## config.mk

```make
export PLATFORM = ihp-sg13g2
export DESIGN_NAME = fft_load_ctrl
export DESIGN_NICKNAME = d
export VERILOG_FILES = /design/src/rtl/fft_load_ctrl.sv
export SDC_FILE = /design/constraint.sdc
export NUM_CORES = 1
export LEC_CHECK = 0
export BUFFER_PORTS_ARGS = -buffer_cell sg13g2_buf_2
export CORE_MARGIN = 25
export CORE_UTILIZATION = 30
export DETAILED_ROUTE_END_ITERATION = 7
export GPL_ROUTABILITY_DRIVEN = 0
export PLACE_DENSITY = 0.6
export SKIP_CTS_REPAIR_TIMING = 1
export SLEW_MARGIN = 20
export SYNTH_ARGS = -nofsm -noshare
export SYNTH_HDL_FRONTEND = slang
export SYNTH_SLANG_ARGS = --single-unit
```

## constraint.sdc

```tcl
create_clock -name i_clk -period 1.31 [get_ports i_clk]
set_input_delay 0.0655 -clock i_clk [delete_from_list [all_inputs] [get_ports i_clk]]
set_output_delay 0.0655 -clock i_clk [all_outputs]
set_load 0.1 [all_outputs]
```

## src/rtl/fft_load_ctrl.sv

```systemverilog
// fft_load_ctrl: moves one frame of N = 2^log2n complex samples from an
// input FIFO into the FFT working RAM, one sample per cycle whenever the
// FIFO has data.
// Optional feature macro: FFT_LOAD_BITREV_EN -- when defined, the write
// address is the sample index bit-reversed over its low log2n bits
// (decimation-in-time input order); otherwise samples land in natural order.
module fft_load_ctrl #(
  parameter int ADDR_W = 10
) (
  input  logic              i_clk,
  input  logic              i_rst,
  input  logic              i_start,
  input  logic [3:0]        i_log2n,
  input  logic              i_fifo_empty,
  input  logic [31:0]       i_fifo_dout,
  output logic              o_fifo_rd_en,
  output logic              o_ram_we,
  output logic [ADDR_W-1:0] o_ram_addr,
  output logic [31:0]       o_ram_wdata,
  output logic              o_busy,
  output logic              o_load_done,
  output logic              o_cfg_err
);

  typedef enum logic [1:0] {
    IDLE = 2'd0,
    LOAD = 2'd1,
    LAST = 2'd2
  } state_t;

  state_t            state_q, state_d;
  logic [ADDR_W-1:0] cnt_q, cnt_d;            // index of the next sample to read
  logic [ADDR_W-1:0] last_idx_q, last_idx_d;  // N-1 for the current frame
  logic [ADDR_W-1:0] addr_q, addr_d;
  logic              ram_we_q, ram_we_d;
  logic              cfg_err_q, cfg_err_d;

  logic              rd_en;
  logic              cfg_ok;
  logic [ADDR_W-1:0] start_mask;   // 2^i_log2n - 1, built bit by bit
  logic [ADDR_W-1:0] cnt_mapped;   // RAM address for sample cnt_q

  // A frame length is legal from 8 points up to the full RAM depth.
  assign cfg_ok = (i_log2n >= 4'd3) && (int'(i_log2n) <= ADDR_W);

  // Low i_log2n bits set: the last sample index of the requested frame.
  generate
    for (genvar gi = 0; gi < ADDR_W; gi++) begin : g_mask
      assign start_mask[gi] = (gi < int'(i_log2n));
    end
  endgenerate

`ifdef FFT_LOAD_BITREV_EN
  logic [3:0]        shift_q, shift_d;   // ADDR_W - log2n of current frame
  logic [ADDR_W-1:0] cnt_rev;

  // Full-width reversal puts index bits at the top; shifting right by
  // ADDR_W - log2n aligns them to a reversal over the low log2n bits and
  // leaves the upper address bits zero.
  generate
    for (genvar gi = 0; gi < ADDR_W; gi++) begin : g_rev
      assign cnt_rev[gi] = cnt_q[ADDR_W-1-gi];
    end
  endgenerate

  assign cnt_mapped = cnt_rev >> shift_q;

  // Shift amount is captured with the frame length and held for the frame.
  always_comb begin
    shift_d = shift_q;
    if (state_q == IDLE && i_start && cfg_ok) begin
      shift_d = 4'(ADDR_W) - i_log2n;
    end
  end

  // Shift amount register.
  always_ff @(posedge i_clk) begin
    if (i_rst) begin
      shift_q <= '0;
    end else begin
      shift_q <= shift_d;
    end
  end
`else
  assign cnt_mapped = cnt_q;
`endif

  // Reads happen only while loading and only when the FIFO has data.
  assign rd_en = (state_q == LOAD) && !i_fifo_empty;

  // Next-state, counter and write-pipeline logic.
  always_comb begin
    state_d    = state_q;
    cnt_d      = cnt_q;
    last_idx_d = last_idx_q;
    addr_d     = addr_q;
    ram_we_d   = rd_en;
    cfg_err_d  = 1'b0;
    case (state_q)
      IDLE: begin
        if (i_start) begin
          if (cfg_ok) begin
            last_idx_d = start_mask;
            cnt_d      = '0;
            state_d    = LOAD;
          end else begin
            cfg_err_d = 1'b1;
          end
        end
      end
      LOAD: begin
        if (rd_en) begin
          cnt_d  = cnt_q + ADDR_W'(1);
          addr_d = cnt_mapped;
          if (cnt_q == last_idx_q) begin
            state_d = LAST;
          end
        end
      end
      LAST: begin
        // The final sample's write happens here; a start is honoured
        // again from the next cycle.
        state_d = IDLE;
      end
      default: begin
        state_d = IDLE;
      end
    endcase
  end

  // State and datapath registers.
  always_ff @(posedge i_clk) begin
    if (i_rst) begin
      state_q    <= IDLE;
      cnt_q      <= '0;
      last_idx_q <= '0;
      addr_q     <= '0;
      ram_we_q   <= 1'b0;
      cfg_err_q  <= 1'b0;
    end else begin
      state_q    <= state_d;
      cnt_q      <= cnt_d;
      last_idx_q <= last_idx_d;
      addr_q     <= addr_d;
      ram_we_q   <= ram_we_d;
      cfg_err_q  <= cfg_err_d;
    end
  end

  assign o_fifo_rd_en = rd_en;
  assign o_ram_we     = ram_we_q;
  assign o_ram_addr   = addr_q;
  // FIFO data arrives the cycle after the read, which is the write cycle;
  // gated so the data bus is quiet when no write is issued.
  assign o_ram_wdata  = ram_we_q ? i_fifo_dout : 32'd0;
  assign o_busy       = (state_q != IDLE);
  assign o_load_done  = (state_q == LAST);
  assign o_cfg_err    = cfg_err_q;

endmodule

```

Yosys cells after proc, flatten, opt, wreduce, memory -nomap -nowiden:

Index checks and enable logic that the tools add are counted.

* register bits: 34
* input port bits: 40
* output and inout port bits: 47

* add/sub/neg operators: 1
* order comparisons: 12
* equal/unequal tests: 7
* mux-type cells: 11
* bitwise gates (word level): 2
* reduce and logical (&&, ||, !) cells: 11

Operator list (count)
* 32-bit two-way mux: 1
* 10-bit two-way mux: 3
* 10-bit one-hot mux with 2 select lines: 1
* 3-bit by 4-bit < comparator with 1-bit output, first input constant: 4
* 10-bit by 1-bit adder with 10-bit output, second input constant: 1
* 10-bit == test: 1
* 1-bit by 4-bit < comparator with 1-bit output, first input constant: 2
* 2-bit by 4-bit < comparator with 1-bit output, first input constant: 2
* 4-bit < comparator, first input constant: 2
* 2-bit two-way mux: 4
* 4-bit AND reduction: 2
* 2-bit != test, second input constant: 3
* 4-bit by 2-bit greater-or-equal comparator with 1-bit output, second input constant: 1
* 4-bit <= comparator, second input constant: 1
* 2-bit one-hot mux with 2 select lines: 1
* 2-bit nonzero test: 2
* 3-bit AND reduction: 1
* 3-bit OR reduction: 1
* 2-bit by 1-bit == test with 1-bit output, second input constant: 1
* 2-bit == test, second input constant: 1
* 1-bit logical AND: 2
* 2-bit logical NOT: 1
* 2-bit by 1-bit != test with 1-bit output, second input constant: 1
* 1-bit NOT: 2
* other kinds (3): 3

Depth between registers and ports, before layout:

Gate-level depths: netlist of the first run.

* word-level depth: 5
* gate-level depth with buffers: 5
* depth with buffers taken out: 5

Worst setup path before layout of the first run:

OpenSTA, ideal clock, no wires.

* path kind: register to register
* start point: reg state_q[0]
* end point: reg addr_q[1] (netlist: o_ram_addr[1])
* arrival time: 1.100 ns
* data required time: 1.184 ns
* slack: 0.084 ns
* cell stages (with the launch flop): 6
* path buffers: 0
* clock period less this slack: 1.226 ns
* cells stage by stage: dfrbpq_1 nor2b_2 nand2_1 inv_1 nand2_1 a21oi_1

* word-level cells in the longest chain between the ends: 3

RTL lines
* from (decl): line 31 `state_t state_q, state_d;`
* from (signal assigned): line 141 `state_q <= state_d;`
* 2-bit by 1-bit == test with 1-bit output: line 89 `assign rd_en = (state_q == LOAD) && !i_fifo_empty;`
* 1-bit logical AND: line 89
* via o_fifo_rd_en: line 16 `output logic o_fifo_rd_en,`
* 2-bit AND reduction (no line)
* to (signal assigned): line 144 `addr_q <= addr_d;`
* to (decl): line 34 `logic [ADDR_W-1:0] addr_q, addr_d;`

The timed path passes the listed nets, and every way through them passes these cells.
A chain may end at the register's enable or synchronous reset.

Worst setup path after layout of the first run:

* start point: reg ram_we_q (netlist: o_ram_we)
* end point: out o_ram_wdata[0]

* word-level cells in the longest chain between the ends: 1

RTL lines
* from (decl): line 35 `logic ram_we_q, ram_we_d;`
* from (signal assigned): line 145 `ram_we_q <= ram_we_d;`
* 32-bit two-way mux: line 155 `assign o_ram_wdata = ram_we_q ? i_fifo_dout : 32'd0;`
* to (decl): line 19 `output logic [31:0] o_ram_wdata,`

No other way between the ends.

==> metrics.cfg, run 1 <==
[hold_path]
hold_path_class = in -> reg

[power_and_ir_drop]
p_seq_share_pct = 63.4
switching_share_pct = 21.5
ir_drop_mv = 14.3
p_sw_mw = 0.497
clkPwrFrac_pct = 22.6
cellLeakagePower_nw = 402
p_comb_share_pct = 14.0
p_per_area_mw_per_mm2 = 495
intPower_mw = 1.81

[floorplanning]
die_w_um = 157
pin_count = 87
rows = 27
fp.dieH_um = 157
core_mm2 = 0.0108
initial_core_util_pct = 31.6
n_tap_cell = 0
dieArea_mm2 = 0.0246

[cts]
cts.htree.levels = 3
cts.sinks = 34
cts_made_buffers = 9
root_buffer = buf_4
clk_path_buf_depth = 2
cts_tree = built
clock_latency_ns = 0.22
cts.clk_slew.worst_paths_ns = 0.04

[sta]
finClkSkew_ns = 0.00413
max_clock_freq_mhz = 864
relSlewSlack_pct = 85.1
setup_viol = 0
fin_crit_sh_pct = 88.4
rsz0062_at_grt = no
layout_min_cycle_time_ns = 1.16
fanout_violations = 0
worst_slew_pin_slew_ns = 0.374
hold_viol_final = 0
finalSetupTns_ns = 0
drv_slew = 0

[global_route]
grt_start_max_net_pins = 9
grt_pass1_vias = 1853
grt_pass1_wl_um = 13000
grt_overflow = 0
gr-usage-all-layers_pct = 4.94
antenna_found_initial = 0

[run]
max-cap-violations = 0

[placement]
dp.cells = 347
dp_hpwl_um = 7270
portBuffers = 86

[setup_path]
worstPathRequired_ns = 1.24
worst_setup_path_start_kind = flop
path_class = reg -> out
cp.arrival_ns = 1.09
setup.worst_path.end_class = primary output
cp_max_fo = 8

[final_layout]
diodes = 0
area_growth_pct = 36.3
drive_above_1_share_pct = 26.8
nets = 398
final_cell_mix = buf_2, and2_1, dfrbpq_1, tiehi, nand2_1
n_fill_cell = 701
final_cell_count_no_fill = 362
final_common_cell = buf_2

[synth]
yosys_warnings = 1
synth-seq-cells = 34
ys.flop_type = dfrbpq_1
syn-cell-area_mm2 = 0.00342
yosysSeqAreaShare_pct = 48.7
synth_cells = 220
synthDistinctLibCells = 24
synth.avg_cell_area_um2 = 15.6

[detailed_routing]
first_pass_iters = 4
routed_wl_um = 8690
drc = 0
drt-initial-drc-count = 34
detail_route.vias_per_cell = 4.94
final_antenna_net_count = 0
routed-via-count = 1789
wl_per_cell_um = 24.0

[status]
status = complete, no violations

## registers in the layout, summed over array words and instances (netlist names)
signal and flops:
o_ram_addr 10, last_idx_q 10, state_q 2, o_cfg_err 1, cnt_mapped 10, o_ram_we 1
## synth_stat cells, types with 5 or more instances
library cell  count  area, um^2
and2_1           35         318
inv_1             8        43.5
buf_1             7        50.8
nor2b_1           5        45.4
nor2_1           12        87.1
a21o_1           10         127
a21oi_1          18         163
dfrbpq_1         34        1670
nand2_1          25         181
xor2_1           12         174
o21ai_1          10        90.7
nor3_1            7        63.5
nand3_1          14         127
## power by group through the flow
stage	Sequential [mW]	Combinational, mW	Clock [mW]
after floorplan	1.49	0.211	0
after global placement	1.48	0.324	0
after detailed placement	1.48	0.324	0
after CTS	1.46	0.324	0.544
after global routing	1.46	0.351	0.598
final	1.46	0.324	0.523
## cell type report
class | count | area [um^2] | area share [%]
clock buffer | 9 | 131 | 2.80
timing repair buffer | 101 | 889 | 19.1
sequential | 34 | 1670 | 35.7
clock inverter | 6 | 32.7 | 0.700
inverter | 8 | 43.5 | 0.934
tie | 34 | 247 | 5.29
multi-input combinational | 170 | 1650 | 35.5
## per-stage QoR
stage | total power, mW | instance area [um^2] | setup WS (ns) | hold WS [ns] | utilization, %
floorplan | 1.70 | 3660 | 0.0836 | 0.157 | -
global placement | 1.80 | 4500 | 0.207 | 0.288 | 41.6
detailed placement | 1.80 | 4500 | 0.180 | 0.291 | 41.6
CTS | 2.33 | 4660 | 0.125 | 0.0740 | 43.1
global route | 2.41 | 4660 | 0.00774 | 0.0739 | 43.1
finish | 2.31 | 4660 | 0.152 | 0.0822 | 43.1
## critical path, cell delays in order (launching register included)
cell	delay [ns]
dfrbpq_1	0.23
buf_1	0.14
buf_1	0.16
and2_1	0.11
buf_2	0.22
## per-layer routing
layer | track usage [%] | up-vias | wire length, um
Metal5 | 0 | - | 0
Metal4 | 0.282 | 0 | 57
Metal3 | 8.86 | 8 | 4410
Metal1 | - | 1016 | -
Metal2 | 10.8 | 765 | 4230
## path summary, 6_finish.rpt
| path | startpoint | endpoint | slack (ns) | cells past startpoint |
|---|---|---|---|---|
| setup / recovery | o_ram_we | o_ram_wdata[0] | 0.15 | 4 |
| hold / removal | i_rst | o_ram_we | 0.08 | 2 |
| setup reg to reg | state_q[1] | last_idx_q[7] | 0.19 | 4 |
| hold reg to reg | o_ram_addr[1] | o_ram_addr[1] | 0.30 | 2 |
## kinds of logic after synthesis
group / Yosys count / share of synthesized area, %
multiplexers: 1 / 0.530
AND/OR/NAND/NOR: 115 / 29.9
XOR/XNOR: 15 / 6.36
other: 1 / 0.212
flip-flops: 34 / 48.7
buffers and inverters: 15 / 2.76
AO/OA/AOI/OAI: 39 / 11.6
Note: power is estimated with default switching activity, not from simulation.
==> run 2, diff against run 1 <==
Clock period 1.31 ns to 1.32 ns, I/O delays scaled along.
==> metrics.cfg, run 2 (same netlist as run 1, synthesis figures left out) <==
[status]
status = complete, no violations

[detailed_routing]
first_pass_iters = 4  ; unchanged
wl_metal3_um = 4360  ; -0.95%
drc = 0  ; unchanged
wl_per_cell_um = 24.3  ; +1.2%
detail_route.vias_per_cell = 5.01  ; +1.4%
route.metal4.wl_um = 61  ; +7.0%
metal2_length_um = 4370  ; +3.4%
routed_wl_um = 8790  ; +1.2%
routed-via-count = 1814  ; +1.4%
final_antenna_net_count = 0  ; unchanged
drt-initial-drc-count = 45  ; +32%

[global_route]
grt_pass1_wl_um = 13200  ; +1.5%
grt_start_max_net_pins = 9  ; unchanged
antenna_found_initial = 0  ; unchanged
grt_pass1_vias = 1930  ; +4.2%
grt_overflow = 0  ; unchanged
gr-usage-all-layers_pct = 4.99  ; +0.045 points

[setup_path]
worst_path_most_repeated_cell = o21ai_1
cp_max_fo = 6  ; -2
cp.arrival_ns = 1.28  ; +0.19 ns
crit_path_max_incr_delay_ns = 0.36  ; +0.13 ns
worstPathRequired_ns = 1.42  ; +0.18 ns
crit_path_top_delay_cell = o21ai_1
crit_path_cell_trace = nor2_1 > nand2_1 > o21ai_1 > o21ai_1
worst_setup_path_start_kind = flop
path_class = reg -> reg
setup.worst_path.end_class = flop

[final_layout]
n_fill_cell = 709  ; +1.1%
seq_area_mm2 = 0.00167  ; unchanged
diodes = 0  ; unchanged
area_growth_pct = 36.4
final_cell_count_no_fill = 362  ; unchanged
drive_above_1_share_pct = 26.8  ; unchanged
final_cell_mix = buf_2, and2_1, dfrbpq_1, tiehi, nand2_1
multiInputGateArea_mm2 = 0.00165  ; unchanged
nets = 398  ; unchanged
final_common_cell = buf_2

[placement]
dp_hpwl_um = 7330  ; +0.80%
portBuffers = 86  ; unchanged
dp.cells = 347  ; unchanged

[sta]
layout_min_cycle_time_ns = 1.18
hold_viol_final = 0  ; unchanged
relSlewSlack_pct = 85.2  ; +0.14 points
fin_crit_sh_pct = 89.4
rsz0062_at_grt = no
finalSetupTns_ns = 0  ; unchanged
drv_slew = 0  ; unchanged
worst_slew_pin_slew_ns = 0.370  ; -0.00359 ns
finClkSkew_ns = 0.00662  ; +0.00249 ns
max_clock_freq_mhz = 847
setup_viol = 0  ; unchanged
fanout_violations = 0  ; unchanged

[floorplanning]
pin_count = 87  ; unchanged
dieArea_mm2 = 0.0246  ; unchanged
die_w_um = 157  ; unchanged
fp.dieH_um = 157  ; unchanged
initial_core_util_pct = 31.6  ; unchanged
core_mm2 = 0.0108  ; unchanged
rows = 27  ; unchanged
n_tap_cell = 0  ; unchanged

[cts]
cts.sinks = 34  ; unchanged
cts.clk_slew.worst_paths_ns = 0.04  ; about the same
cts.htree.levels = 3  ; unchanged
clock_latency_ns = 0.23  ; about the same
cts_tree = built
cts_made_buffers = 9  ; unchanged
root_buffer = buf_4
clk_path_buf_depth = 2  ; unchanged

[power_and_ir_drop]
p_per_area_mw_per_mm2 = 492  ; -0.74%
power_mw = 2.30  ; -0.62%
cellLeakagePower_nw = 399  ; -0.84%
ir_drop_mv = 4.43  ; -69%

[run]
max-cap-violations = 0  ; unchanged

[hold_path]
hold_path_class = in -> reg

-- run 2: changes by cell type in the layout (fill, tap and decap cells not counted) --
cell / change
buf_2: -1
buf_4: +1
-- run 2: routing by layer --
layer / up-vias / global-route usage, % / part of all wire, %
Metal4: 0 / 0 / 0.69
Metal5: - / 0 / 0
Metal3: 20 / 8.81 / 50
Metal2: 780 / 11.4 / 50
Metal1: 1014 / - / -
-- run 2: through the flow --
step / hold WS (ns) / worst slack (ns) / util [%] / area, um^2
after global placement: 0.287 / 0.221 / 41.6 / 4500
after floorplan: 0.158 / 0.0936 / - / 3660
after detailed placement: 0.289 / 0.143 / 41.6 / 4500
after global routing: 0.0864 / 0.0255 / 43.1 / 4670
final: 0.0903 / 0.139 / 43.1 / 4670
after CTS: 0.0799 / 0.104 / 43.1 / 4660
-- run 2: critical path, delay by kind of cell (launching register included) --
family	cells	cell delay, ns
DFF	1	0.20
and+or+nand+nor	2	0.37
AOI/OAI and AO/OA	2	0.48
-- run 2: power breakdown --
| group | switching (mW) | internal (mW) |
|---|---|---|
| clock | 0.255 | 0.263 |
| combinational | 0.224 | 0.100 |
| sequential | 0.0161 | 1.44 |
| total | 0.495 | 1.80 |
-- run 2: path summary, 6_finish.rpt --
check,startpoint,to,slack [ns],cells past startpoint
max reg2reg,state_q[1],last_idx_q[7],0.14,4
max,state_q[1],last_idx_q[7],0.14,4
min,i_rst,o_ram_we,0.09,2
min reg2reg,o_ram_addr[1],o_ram_addr[1],0.30,2
-- run 2: cell type report --
class	instances	share of cell area [%]
inverter	8	0.933
sequential	34	35.7
tie	34	5.29
clock inverter	6	0.700
clock buffer	9	2.80
timing repair buffer	101	19.2
multi-input combinational	170	35.4
==> run 3, diff against run 2 <==
Settings changed: PLACE_DENSITY 0.6 to 0.54.
==> metrics.cfg, run 3 (same netlist as run 1, synthesis figures left out) <==
[status]
status = complete, no violations

[setup_path]
worstPathRequired_ns = 1.25  ; -0.17 ns
setup.worst_path.end_class = primary output
worst_setup_path_start_kind = flop
crit_path_max_incr_delay_ns = 0.25  ; -0.11 ns
path_class = reg -> out
cp-startpoint = state_q[0]
cp_max_fo = 7  ; +1
crit_path_top_delay_cell = buf_2
crit_path_cell_trace = nor2b_2 > nand2_1 > inv_1 > buf_2
crit_family = buffers and inverters
r2r_start = cnt_mapped[3]
cp.depth = 4  ; unchanged
rr_worst_depth = 4  ; unchanged
cp.arrival_ns = 1.09  ; -0.19 ns
timing.critical_path.buf_inv = 2  ; +2
reg2reg_slack_ns = 0.17  ; +0.03 ns
r2r_end = cnt_mapped[9]
worstSetupEndpoint = o_fifo_rd_en

[sta]
drv_slew = 0  ; unchanged
finClkSkew_ns = 0.00321  ; -0.00342 ns
hold_viol_final = 0  ; unchanged
setup_viol = 0  ; unchanged
fanout_violations = 0  ; unchanged
max_clock_freq_mhz = 863  ; +1.9%
worst_slew_pin_slew_ns = 0.341  ; -0.0290 ns
hold_slack_ns = 0.0917  ; +0.00138 ns
finalSetupTns_ns = 0  ; unchanged
worst_slack_ns = 0.162  ; +0.0223 ns
layout_min_cycle_time_ns = 1.16  ; -0.0223 ns
fin_crit_sh_pct = 87.7  ; -1.7 points
relSlewSlack_pct = 86.4  ; +1.2 points
rsz0062_at_grt = no

[floorplanning]
n_tap_cell = 0  ; unchanged
pin_count = 87  ; unchanged
core_mm2 = 0.0108  ; unchanged
die_w_um = 157  ; unchanged
initial_core_util_pct = 31.6  ; unchanged
rows = 27  ; unchanged
fp.dieH_um = 157  ; unchanged
dieArea_mm2 = 0.0246  ; unchanged

[detailed_routing]
drt-initial-drc-count = 91  ; +100%
route.metal4.wl_um = 84  ; +38%
routed-via-count = 1827  ; +0.72%
detail_route.vias_per_cell = 5.06  ; +1.0%
first_pass_iters = 5  ; +1
routed_wl_um = 8940  ; +1.7%
wl_metal3_um = 3770  ; -14%
final_antenna_net_count = 0  ; unchanged
drc = 0  ; unchanged
wl_per_cell_um = 24.8  ; +2.0%
metal2_length_um = 5090  ; +17%

[placement]
dp_hpwl_um = 7380  ; +0.75%
portBuffers = 86  ; unchanged
place_ws_ns = 0.213  ; +0.0701 ns

[power_and_ir_drop]
p_seq_share_pct = 63.3  ; about the same
ir_drop_mv = 4.99  ; +13%
switching_share_pct = 21.5  ; -0.11 points
cellLeakagePower_nw = 399  ; about the same
clkPwrFrac_pct = 22.6  ; about the same
p_sw_mw = 0.492  ; -0.62%
intPower_mw = 1.80  ; about the same
p_comb_share_pct = 14.1  ; about the same
p_per_area_mw_per_mm2 = 492  ; +0.16%

[global_route]
antenna_found_initial = 0  ; unchanged
grt_pass1_vias = 1853  ; -4.0%
grt_overflow = 0  ; unchanged
grt_start_max_net_pins = 9  ; unchanged
gr-usage-all-layers_pct = 5.12  ; +0.13 points
grt_pass1_wl_um = 13500  ; +2.1%

[cts]
cts.sinks = 34  ; unchanged
cts.htree.levels = 3  ; unchanged
cts.clk_slew.worst_paths_ns = 0.04  ; about the same
clock_latency_ns = 0.22  ; about the same
cts_tree = built
root_buffer = buf_4
cts_made_buffers = 9  ; unchanged
clk_path_buf_depth = 2  ; unchanged

[final_layout]
area_growth_pct = 36.1
final_cell_mix = buf_2, and2_1, dfrbpq_1, tiehi, nand2_1
utilization_pct = 43.0  ; -0.12 points
final_common_cell = buf_2
drive_above_1_share_pct = 26.9  ; +0.074 points
nets = 397  ; -0.25%
diodes = 0  ; unchanged

[run]
max-cap-violations = 0  ; unchanged

[hold_path]
hold_path_class = in -> reg

run 3: worst min-delay path by stage:
| stage | from | slack, ns | depth (start not counted) | to |
|---|---|---|---|---|
| after floorplan | i_rst | 0.16 | 1 | o_ram_we |
| final | i_fifo_empty | 0.09 | 2 | o_ram_we |
| after global placement | o_ram_addr[9] | 0.29 | 2 | o_ram_addr[9] |
| after detailed placement | o_ram_addr[9] | 0.29 | 2 | o_ram_addr[9] |
| after CTS | i_fifo_empty | 0.07 | 2 | o_ram_we |
| after global routing | i_fifo_empty | 0.06 | 2 | o_ram_we |
run 3: power groups by stage:
stage / logic [mW] / clock network (mW) / registers (mW)
4_1_cts: 0.324 / 0.539 / 1.45
2_1_floorplan: 0.210 / 0 / 1.48
3_3_place_gp: 0.321 / 0 / 1.47
5_1_grt: 0.348 / 0.600 / 1.45
3_5_place_dp: 0.323 / 0 / 1.47
6_report: 0.324 / 0.517 / 1.45
run 3: area by class of cell:
type                    instances  area (um^2)
flip-flops and latches         34         1670
repair buffers                100          882
multi-input cells             170         1650
fillers                       712         6170
clock inverters                 6         32.7
tie cells                      34          247
inverters                       8         43.5
clock buffers                   9          131
run 3: stage by stage:
| step | instance area, um^2 | std cells | power, mW |
|---|---|---|---|
| 2_1_floorplan | 3660 | 253 | 1.69 |
| 3_3_place_gp | 4490 | 346 | 1.79 |
| 3_5_place_dp | 4490 | 346 | 1.79 |
| 4_1_cts | 4660 | 361 | 2.32 |
| 5_1_grt | 4660 | 361 | 2.40 |
| 6_report | 4660 | 361 | 2.29 |
run 3: per-layer routing:
layer   up-vias  GRT usage, %  share of wire (%)
Metal4        0        0.0751               0.94
Metal2      802          13.4                 57
Metal3       12          7.64                 42
Metal5        -             0                  0
Metal1     1013             -                  -
